File: config.mk
export PLATFORM = asap7
export DESIGN_NAME = crossbar_cfg_loader_flat
export DESIGN_NICKNAME = d
export VERILOG_FILES = /design/src/rtl/crossbar_cfg_loader_if.sv /design/src/rtl/crossbar_cfg_loader.sv /design/src/flat_wrapper.sv
export SDC_FILE = /design/constraint.sdc
export NUM_CORES = 1
export LEC_CHECK = 0
export BUFFER_PORTS_ARGS = -buffer_cell BUFx2_ASAP7_75t_R
export CORE_UTILIZATION = 53
export CORNER = TC
export CTS_CLUSTER_SIZE = 12
export DETAILED_ROUTE_END_ITERATION = 16
export PLACE_DENSITY = 0.77
export SLEW_MARGIN = 20
export SYNTH_ARGS = -nofsm -noshare
export SYNTH_HDL_FRONTEND = slang
export SYNTH_SLANG_ARGS = --single-unit
File: constraint.sdc
# times in ps, capacitances in fF
create_clock -name clk -period 255 [get_ports clk]
set_input_delay 25.5 -clock clk [delete_from_list [all_inputs] [get_ports clk]]
set_output_delay 25.5 -clock clk [all_outputs]
set_load 0.5 [all_outputs]
File: src/rtl/crossbar_cfg_loader_if.sv
// crossbar_cfg_loader_if
//   Valid/ready beat channel that carries per-output select values from the
//   PE configuration controller into crossbar_cfg_loader.
//   Signals:
//     valid  - beat valid (controller -> loader)
//     data   - select value for the current output index (controller -> loader)
//     ready  - loader can accept a beat this cycle (loader -> controller)
//   Modports: master = configuration controller, slave = loader.

interface crossbar_cfg_loader_if #(
    parameter int SEL_W = 4
);
    logic             valid;
    logic [SEL_W-1:0] data;
    logic             ready;

    modport master (output valid, output data, input  ready);
    modport slave  (input  valid, input  data, output ready);
endinterface

File: src/rtl/crossbar_cfg_loader.sv
// crossbar_cfg_loader
//   Configuration-side driver for the PE routing crossbar. Select values are
//   streamed into a shadow bank one beat per output, range-checked against
//   NUM_INPUTS, and committed atomically to select_o once the whole set has
//   arrived, so routing never changes in the middle of a load.
//
//   Optional feature macro: CB_CFG_READBACK_EN
//     defined   - adds rd_idx_i / rd_data_o, a registered readback of the
//                 shadow bank (indices >= NUM_OUTPUTS read as 0).
//     undefined - no readback ports; the shadow bank is write-only.
//
//   Ports:
//     clk, rst_n  - clock, asynchronous active-low reset
//     start_i     - begin a load (honoured in IDLE only)
//     abort_i     - abandon the current load (honoured in LOAD only)
//     disable_i   - force cb_en_o low on the next edge
//     cfg         - beat channel (slave modport: valid, data in; ready out)
//     select_o    - active select bank, output k in bits [k*SEL_W +: SEL_W]
//     cb_en_o     - crossbar enable
//     busy_o      - high while in LOAD or COMMIT
//     done_o      - one-cycle pulse when a commit is applied
//     err_o       - sticky load-rejected flag, cleared by the next start

module crossbar_cfg_loader #(
    parameter  int NUM_INPUTS  = 14,
    parameter  int NUM_OUTPUTS = 16,
    localparam int SEL_W       = $clog2(NUM_INPUTS)
) (
    input  logic                         clk,
    input  logic                         rst_n,
    input  logic                         start_i,
    input  logic                         abort_i,
    input  logic                         disable_i,
    crossbar_cfg_loader_if.slave         cfg,
    output logic [NUM_OUTPUTS*SEL_W-1:0] select_o,
    output logic                         cb_en_o,
    output logic                         busy_o,
    output logic                         done_o,
    output logic                         err_o
`ifdef CB_CFG_READBACK_EN
    ,
    input  logic [$clog2(NUM_OUTPUTS)-1:0] rd_idx_i,
    output logic [SEL_W-1:0]               rd_data_o
`endif
);

    localparam int IDX_W = $clog2(NUM_OUTPUTS);
    localparam int CNT_W = $clog2(NUM_OUTPUTS + 1);

    // One extra bit so a power-of-two NUM_INPUTS does not truncate to 0.
    localparam logic [SEL_W:0]   IN_LIMIT = (SEL_W + 1)'(NUM_INPUTS);
    localparam logic [CNT_W-1:0] LAST_IDX = CNT_W'(NUM_OUTPUTS - 1);

    typedef enum logic [1:0] {
        IDLE,
        LOAD,
        COMMIT
    } state_t;

    state_t           state;
    logic [CNT_W-1:0] cnt;
    logic             load_err;
    logic [SEL_W-1:0] shadow [NUM_OUTPUTS];

    // Abort wins over a coincident beat: the beat is simply not taken.
    assign cfg.ready = (state == LOAD) && !abort_i;

    always_ff @(posedge clk or negedge rst_n) begin
        if (!rst_n) begin
            state    <= IDLE;
            cnt      <= '0;
            load_err <= 1'b0;
            select_o <= '0;
            cb_en_o  <= 1'b0;
            busy_o   <= 1'b0;
            done_o   <= 1'b0;
            err_o    <= 1'b0;
            for (int unsigned k = 0; k < NUM_OUTPUTS; k++) begin
                shadow[k] <= '0;
            end
        end else begin
            done_o <= 1'b0;

            case (state)
                IDLE: begin
                    if (start_i) begin
                        state    <= LOAD;
                        cnt      <= '0;
                        load_err <= 1'b0;
                        err_o    <= 1'b0;
                        busy_o   <= 1'b1;
                    end
                end

                LOAD: begin
                    if (abort_i) begin
                        state  <= IDLE;
                        busy_o <= 1'b0;
                    end else if (cfg.valid) begin
                        shadow[cnt[IDX_W-1:0]] <= cfg.data;
                        cnt                    <= cnt + 1'b1;
                        if ({1'b0, cfg.data} >= IN_LIMIT) begin
                            load_err <= 1'b1;
                        end
                        if (cnt == LAST_IDX) begin
                            state <= COMMIT;
                        end
                    end
                end

                COMMIT: begin
                    state  <= IDLE;
                    busy_o <= 1'b0;
                    if (load_err) begin
                        err_o <= 1'b1;
                    end else begin
                        for (int unsigned k = 0; k < NUM_OUTPUTS; k++) begin
                            select_o[k*SEL_W +: SEL_W] <= shadow[k];
                        end
                        cb_en_o <= 1'b1;
                        done_o  <= 1'b1;
                    end
                end

                default: begin
                    state  <= IDLE;
                    busy_o <= 1'b0;
                end
            endcase

            // Placed after the FSM so it overrides a same-cycle commit enable.
            if (disable_i) begin
                cb_en_o <= 1'b0;
            end
        end
    end

`ifdef CB_CFG_READBACK_EN
    always_ff @(posedge clk or negedge rst_n) begin
        if (!rst_n) begin
            rd_data_o <= '0;
        end else if (int'(rd_idx_i) < NUM_OUTPUTS) begin
            rd_data_o <= shadow[rd_idx_i];
        end else begin
            rd_data_o <= '0;
        end
    end
`endif

endmodule

File: src/flat_wrapper.sv
// flat-port wrapper written by rule: the top's interface ports become plain ports
module crossbar_cfg_loader_flat 
#(
    parameter  int NUM_INPUTS  = 14,
    parameter  int NUM_OUTPUTS = 16,
    localparam int SEL_W       = $clog2(NUM_INPUTS)
)
  (clk, rst_n, start_i, abort_i, disable_i, select_o, cb_en_o, busy_o, done_o, err_o, cfg_valid, cfg_data, cfg_ready);
  crossbar_cfg_loader_if #(.SEL_W(4)) cfg_i ();
  input  logic clk;
  input  logic rst_n;
  input  logic start_i;
  input  logic abort_i;
  input  logic disable_i;
  output logic [NUM_OUTPUTS*SEL_W-1:0] select_o;
  output logic cb_en_o;
  output logic busy_o;
  output logic done_o;
  output logic err_o;
  input wire logic [$bits(cfg_i.valid)-1:0] cfg_valid;
  input wire logic [$bits(cfg_i.data)-1:0] cfg_data;
  output wire logic [$bits(cfg_i.ready)-1:0] cfg_ready;
  assign cfg_i.valid = cfg_valid;
  assign cfg_i.data = cfg_data;
  assign cfg_ready = cfg_i.ready;
  crossbar_cfg_loader #(.NUM_INPUTS(NUM_INPUTS), .NUM_OUTPUTS(NUM_OUTPUTS)) u_core (.clk(clk), .rst_n(rst_n), .start_i(start_i), .abort_i(abort_i), .disable_i(disable_i), .cfg(cfg_i), .select_o(select_o), .cb_en_o(cb_en_o), .busy_o(busy_o), .done_o(done_o), .err_o(err_o));
endmodule
# --- Yosys cells after proc, flatten, opt, wreduce, memory -nomap -nowiden ---
# Cells that the tools add are included.
word_totals:
  output_inout_bits: 69
  inputBits: 10
  ff_bits: 140
  elab_cells: 85
op_classes:
  order_cmp: 3
  addsub: 1
  n_eq_ne: 12
  n_mux: 27
  n_bitwise: 3
  reduce_logical: 15
op_table:
  columns: ["cell", "count"]
  rows:
  - ["64-bit bitwise mux", 1]
  - ["4-bit demux with 4-bit select", 1]
  - ["5-bit two-way mux", 3]
  - ["1-bit two-way mux", 12]
  - ["2-bit inequality test, second input constant", 6]
  - ["5-bit one-hot mux with 2 select lines", 1]
  - ["3-bit AND reduction", 3]
  - ["2-bit two-way mux", 4]
  - ["3-bit inequality test, second input constant", 2]
  - ["1-bit one-hot mux with 2 select lines", 3]
  - ["2-bit AND reduction", 3]
  - ["2-bit nonzero test", 3]
  - ["5-bit by 1-bit adder with 5-bit output, second input constant", 1]
  - ["5-bit by 4-bit equality test with 1-bit output, second input constant", 1]
  - ["5-bit greater-or-equal comparator, second input constant", 1]
  - ["5-bit by 1-bit < comparator with 1-bit output, second input constant", 1]
  - ["4-bit inverter with 5-bit output", 1]
  - ["5-bit AND reduction", 1]
  - ["4-bit greater-or-equal comparator, second input constant", 1]
  - ["4-bit two-way mux", 1]
  - ["2-bit one-hot mux with 2 select lines", 1]
  - ["4-bit AND reduction", 1]
  - ["2-bit by 1-bit equality test with 1-bit output, second input constant", 1]
  - ["2-bit equality test, second input constant", 1]
  - ["other kinds (5)", 7]

# --- Logic depth before layout (Yosys ltp) ---
# Gate-level depths: netlist (run 1).
logic_depth:
  depth_word: 6
  depth_mapped: 7
  ltp_nobuf: 5

# --- Least setup slack after synthesis (run 1) ---
# OpenSTA, ideal clock, no wires.
synth_timing:
  path_type: "register to register"
  from: "reg u_core.state[0]"
  to: "reg u_core.shadow[13] (netlist bit)"
  synth_period_minus_slack_ps: 245.6
  required_time_ps: 236.2
  n_path_buf: 2
  arrival_ps: 226.7
  slack_ps: 9.4
  path_stages_with_launch: 7
  setup_time_ps: 18.8
  cell_sequence: "DFFASRHQNx1 > INVx3 > BUFx6f > AND4x2 > BUFx6f > AND4x1 > AO21x2"
synth_via:
  elab_chain_cells: 2
synth_rtl:
  columns: ["element", "line", "text"]
  rows:
  - ["from (decl)", "crossbar_cfg_loader.sv:60", "state_t state;"]
  - ["from (signal assigned)", "crossbar_cfg_loader.sv:70", "state <= IDLE;"]
  - ["from (signal assigned)", "crossbar_cfg_loader.sv:87", "state <= LOAD;"]
  - ["from (signal assigned)", "crossbar_cfg_loader.sv:97", "state <= IDLE;"]
  - ["2-bit by 1-bit equality test with 1-bit output", "crossbar_cfg_loader.sv:84", "case (state)"]
  - ["3-bit AND reduction (no source line)", null, null]
  - ["to (signal, indexed assignment)", "crossbar_cfg_loader.sv:100", "shadow[cnt[IDX_W-1:0]] <= cfg.data;"]
  - ["to (decl)", "crossbar_cfg_loader.sv:63", "logic [SEL_W-1:0] shadow [NUM_OUTPUTS];"]
# Every way passes these cells.
# A chain may end at the register's enable or synchronous reset.

# --- Worst setup path after layout (run 1) ---
layout_timing:
  from: "reg u_core.state[0]"
  to: "reg u_core.select_o[22]"
layout_via:
  elab_chain_cells: 2
layout_rtl:
  columns: ["element", "line", "text"]
  rows:
  - ["2-bit equality test", "crossbar_cfg_loader.sv:84", null]
  - ["2-bit AND reduction (no source line)", null, null]
  - ["to (signal, indexed assignment)", "crossbar_cfg_loader.sv:118", "select_o[k*SEL_W +: SEL_W] <= shadow[k];"]
  - ["to (decl)", "crossbar_cfg_loader.sv:35", "output logic [NUM_OUTPUTS*SEL_W-1:0] select_o,"]
# Every way passes these cells.

==> flow_metrics.tcl, run 1 <==
set metrics [dict create \
    drt-pass1-iter-count 4 \
    yosysTopAreaCell "DFFASRHQNx1" \
    core_um2 178 \
    startpoint_type "flop" \
    critPathCaptureType "flop" \
    setup_ws_ps 0.468 \
    synth.top_cell.area_share_pct 55.1 \
    h-tree-depth 4 \
    drc_errors 0 \
    timing.final.crit_share_pct 99.8 \
    dp_slack_ps 0.342 \
    syn_area_um2 96.4 \
    timing.final.hold_violations 0 \
    grt_pass1_wl_mm 2.78 \
    crit_type "reg2reg" \
    antenna_cells 0 \
    grtUsageTotal_pct 8.89 \
    final_net_count 887 \
    n_fill_cell 916 \
    multi_input_area_um2 32.7 \
    whs_ps 6.84 \
    power_leakage_nw 93.5 \
    rsz0062_at_grt "true" \
    die_area_um2 240 \
    crit_path_end "u_core.select_o[22]" \
    yosys-top-cells-area "DFFASRHQNx1 55%, OA21x2 8.2%, NAND2x1 6.8%" \
    clkTransAtPathRegs_ps 14 \
    setup_viol 0 \
    synthCells 636 \
    max_cap_violations 0 \
    drive_gt1_share_pct 33.8 \
    grt_pass1_vias 5805 \
    ios 79 \
    required_ps 318 \
    viasPerCell 6.33 \
    m4_length_um 191 \
    clk_latency_ps 83 \
    worstPathArrival_ps 318 \
    grt_max_degree 43 \
    ir_drop_mv 5.18 \
    worst_hold_path_type "in2reg" \
    top_layer "M5" \
    yosys.cell_types.count 30 \
    ys_seq_area_share_pct 55.1 \
    grt_overflow 0 \
    cts_buffers 17 \
    hpwl_mm 1.18 \
    cts-root-buf "BUFx4" \
    ant_nets 0 \
    cts_max_path_buffers 2 \
    num_rows 49 \
    final_cell_mix "140 x DFFASRHQNx1, 140 x TIEHIx1, 133 x INVx1, 97 x BUFx2, 77 x OA21x2" \
    syn-mean-instance-area_um2 0.152 \
    rr_startpoint "u_core.state[0]" \
    seqCellArea_um2 53.1 \
    clock_skew_ps 4.64 \
    power.density_nw_per_um2 11800 \
    final.min_clock_period_ps 255 \
    vias 6238 \
    cp_max_fo 28 \
    drv_slew 0 \
    die_y_um 15.5 \
    detail_route.wl_per_cell_um 1.76 \
    area_delta_synth_final_pct 20.2 \
    rr_worst_depth 7 \
    cts_tree "built" \
    clkSinkCount 140 \
    worst_pin_slew_ps 212 \
    first_iter_violations 134 \
    crit_start "u_core.state[0]" \
    r2r_end "u_core.select_o[22]" \
    die_w_um 15.5 \
    reg2reg_setup_slack_ps 0.5 \
    synth-seq-cells 140 \
    slew_headroom_pct 33.7 \
    port_buffers 78 \
    routed_wl_mm 1.73 \
    route.m3.wl_um 877 \
    drt-m2-wl_um 600 \
    max_freq_ghz 3.93 \
    initial_core_util_pct 54.2 \
    yosysWarnings 1 \
    status "completed" \
    gp_routability_congestion 0.575 \
]
==> report_power, final <==
group | internal (W) | switching, W
Clock | 0.000375 | 0.000228
Combinational | 0.0000999 | 0.000140
Sequential | 0.000477 | 0.0000422
==> sequential cells by signal, indices dropped and copies added (netlist names), 2 cells and up <==
signal / flops
u_core.select_o: 64
u_core.shadow: 64
u_core.cnt: 5
u_core.state: 2
==> worst min-delay path by stage <==
stage               depth (start not counted)               to  slack [ps]  startpoint
floorplan                                   0    u_core.busy_o           4       rst_n
global placement                            2   u_core.cb_en_o          38   disable_i
detailed placement                          2   u_core.cb_en_o          37   disable_i
CTS                                         4  u_core.state[0]           4     start_i
global route                                4    u_core.busy_o           1     start_i
finish                                      4  u_core.state[0]           7     start_i
==> layer usage <==
layer	GRT usage, %	up-vias
M1	-	2365
M2	20.2	3393
M3	17.7	423
M4	2.86	57
M5	3.15	0
M6	0	0
M7	0	-
==> final cells by class <==
| class | instances | share of cell area, % |
|---|---|---|
| Sequential cell | 140 | 45.8 |
| Multi-Input combinational cell | 322 | 28.3 |
| Timing Repair Buffer | 120 | 8.75 |
| Tie cell | 140 | 5.29 |
| Inverter | 136 | 5.21 |
| Clock buffer | 29 | 4.18 |
| Tap cell | 98 | 2.47 |
==> stage by stage <==
| step | util (%) | instances | total power, W | setup TNS (ps) | area (um^2) |
|---|---|---|---|---|---|
| global route | 65.1 | 985 | 0.00140 | -100 | 116 |
| global placement | 60.7 | 931 | 0.000745 | 0 | 108 |
| detailed placement | 60.7 | 931 | 0.000748 | 0 | 108 |
| finish | 65.1 | 985 | 0.00136 | 0 | 116 |
| CTS | 64.4 | 981 | 0.00136 | -12.9 | 115 |
| floorplan | - | 775 | 0.000716 | 0 | 102 |
==> logic make-up (layout without fill, tap and decap cells) <==
logic type	count (synthesis)	after routing	share of synthesized area, %
other	1	140	0.0454
buffers and inverters	175	285	11.6
DFF	140	140	55.1
AOI/OAI and AO/OA	144	144	15.1
and+or+nand+nor	176	178	18.1
==> critical path, cell delays in order, from the launching register on <==
cell,delay [ps]
DFFASRHQNx1,68
INVx3,14
BUFx3,23
OR3x1,27
INVx4,17
BUFx10,31
NAND2x1,19
OA21x2,23
==> cell usage after synthesis (all sizes together) <==
library cell,count
AO21,63
DFFASRHQN,140
AND4,30
AO22,1
AND2,6
NOR3,1
INV,136
BUF,39
NAND2,75
AOI21,1
AO32,2
AND3,29
OA21,77
OR2,1
NAND3,8
AND5,5
OR4,3
NOR2,12
OR3,5
TIEHI,1
OR5,1
==> repair_timing <==
action	in CTS	in global routing
pin swaps	2	5
gates resized for setup	5	13
setup endpoints to repair	34	72
hold buffers	14	0
hold endpoints to repair	58	0
setup buffers	7	3
gates cloned	0	2
(Power assumes the default switching activity.)
==> run 2, diff against run 1 <==
- CORE_UTILIZATION: 53 -> 57
- PLACE_DENSITY: 0.77 -> 0.79
- clock period: 255 -> 240 ps (I/O delays scaled with it)
==> run 2 against run 1 <==
Non-clock buffer count grew 18; critical path depth shrank 2; fmax grew 2.1%; critical path type unchanged; final area grew 4.2%; first-iteration DRC count grew 49%; register-to-register slack lost 9.7 ps; worst hold slack lost 2.7 ps; the flow now finishes with violations (setup timing).
==> flow_metrics.tcl, run 2 (synthesized netlist as in run 1, its figures left out) <==
set metrics [dict create \
    status "finished, violations left" \
    violations "setup timing" \
    drv_slew 0 \
    cts_max_path_buffers 2 \
    hpwl_mm 1.17 \
    worst_pin_slew_ps 199 \
    final.min_clock_period_ps 249 \
    num_rows 47 \
    die_area_um2 225 \
    setup_viol 64 \
    die_y_um 15.0 \
    antenna_cells 0 \
    n_fill_cell 749 \
    holdPathStages 3 \
    crit_type "reg2reg" \
    cts_tree "built" \
    top_usage_layer "M2" \
    slew_headroom_pct 37.7 \
    reg2reg_setup_slack_ps -9 \
    drive_gt1_share_pct 36.7 \
    hp-start "cfg_valid" \
    whs_ps 4.18 \
    power_leakage_nw 107 \
    cts-root-buf "BUFx4" \
    timing.final.crit_share_pct 104 \
    r2r_end "u_core.shadow[41]" \
    setup_ws_ps -9.26 \
    grt_max_degree 44 \
    core_um2 164 \
    final_net_count 906 \
    critPathCaptureType "flop" \
    clkTransAtPathRegs_ps 15 \
    drt-pass1-iter-count 3 \
    grtUsageTotal_pct 9.52 \
    m4_usage_pct 3.08 \
    timing.final.hold_violations 0 \
    worst_hold_path_type "in2reg" \
    hold-path-endpoint "u_core.cnt[1]" \
    required_ps 304 \
    port_buffers 78 \
    grt_pass1_vias 5756 \
    rr_startpoint "u_core.state[1]" \
    cts_buffers 17 \
    grt_overflow 0 \
    final_cell_mix "140 x DFFASRHQNx1, 140 x TIEHIx1, 132 x INVx1, 92 x BUFx2, 77 x OA21x2" \
    grt_pass1_wl_mm 2.76 \
    max_cap_violations 0 \
    cp_max_fo 16 \
    h-tree-depth 4 \
    routed_wl_mm 1.88 \
    ant_nets 0 \
    rr_worst_depth 5 \
    clock_skew_ps 5.18 \
    use_m2_pct 22.0 \
    viasPerCell 6.46 \
    clkSinkCount 140 \
    detail_route.wl_per_cell_um 1.88 \
    ios 79 \
    first_iter_violations 199 \
    initial_core_util_pct 58.6 \
    area_delta_synth_final_pct 25.2 \
    grtUsagem3_pct 18.7 \
    dp_slack_ps -12.2 \
    max_freq_ghz 4.01 \
    drc_errors 0 \
    power.density_nw_per_um2 12100 \
    startpoint_type "flop" \
    worstPathArrival_ps 313 \
    gp_routability_congestion 0.568 \
    rsz0062_at_grt "true" \
    die_w_um 15.0 \
    clk_latency_ps 84 \
    vias 6479 \
    top_regs "u_core.select_o (64), u_core.shadow (64), u_core.cnt (5)" \
    ir_drop_mv 5.79 \
    p_total_w 0.00146 \
]
-- run 2: changes by cell type in the layout (fill, tap and decap cells not counted), moves of 2 or more --
cell,delta
BUFx10,-3
BUFx12f,+13
BUFx2,-5
BUFx6f,+5
INVx3,+7
INVx4,+2
INVx8,+2
NAND2x1,-7
NAND2x2,+7
NAND3x1,-2
NAND3x2,+2
-- run 2: worst max-delay path, cell delays in order, from the launching register on --
cell         delay [ps]
DFFASRHQNx1          59
BUFx6f               28
NAND2x1              12
OR5x2                80
NOR2x2               22
OA21x2               26
-- run 2: through the flow --
| stage | std cells | setup TNS [ps] | utilization [%] | cell area, um^2 |
|---|---|---|---|---|
| CTS | 986 | -155 | 70.3 | 116 |
| detailed placement | 937 | -100 | 66.4 | 109 |
| finish | 1003 | -261 | 73.4 | 121 |
| floorplan | 775 | -79.7 | - | 102 |
| global route | 1003 | -638 | 73.4 | 121 |
| global placement | 937 | -32.5 | 66.4 | 109 |
-- run 2: cell type report --
type,count,area [um^2],area share [%]
sequential,140,53.1,44.0
multi-input combinational,320,33.1,27.5
timing repair buffer,138,14.2,11.8
inverter,136,6.15,5.10
tie,140,6.12,5.08
clock buffer,22,4.07,3.37
tap,94,2.74,2.27
clock inverter,10,0.773,0.641
timing repair inverter,3,0.394,0.326
-- run 2: metal layers --
metal  part of all wire [%]  wire (um)  vias to the layer above
M1                        -          -                     2397
M2                       34        645                     3549
M4                       11        214                       59
M6                        0          0                        0
M7                        0          0                        -
M5                      3.2         60                        0
M3                       51        963                      474
-- run 2: power by group --
| group | switching (W) | internal, W | leakage (nW) |
|---|---|---|---|
| clock network | 0.000272 | 0.000360 | 6.80 |
| logic | 0.000156 | 0.000111 | 79.7 |
| registers | 0.0000534 | 0.000506 | 20.5 |
| total | 0.000482 | 0.000977 | 107 |
-- run 2: worst max-delay path by stage --
stage / start / endpoint / slack, ps / depth (start not counted)
final: u_core.state[1] / u_core.shadow[41] / -9 / 5
after global routing: u_core.state[0] / cfg_ready / -15 / 3
after CTS: u_core.state[0] / cfg_ready / -13 / 3
after detailed placement: u_core.state[1] / u_core.shadow[41] / -12 / 5
after global placement: u_core.state[1] / u_core.shadow[37] / -4 / 5
after floorplan: u_core.state[0] / u_core.shadow[13] / -6 / 6
-- run 2: timing repair --
item | in CTS | in global routing
resized for setup | 8 | 65
pin swaps | 18 | 7
setup endpoints to repair | 91 | 125
endpoints found under the hold margin | 60 | 1
gates cloned | 1 | 12
hold buffers | 13 | 1
setup buffers | 3 | 4
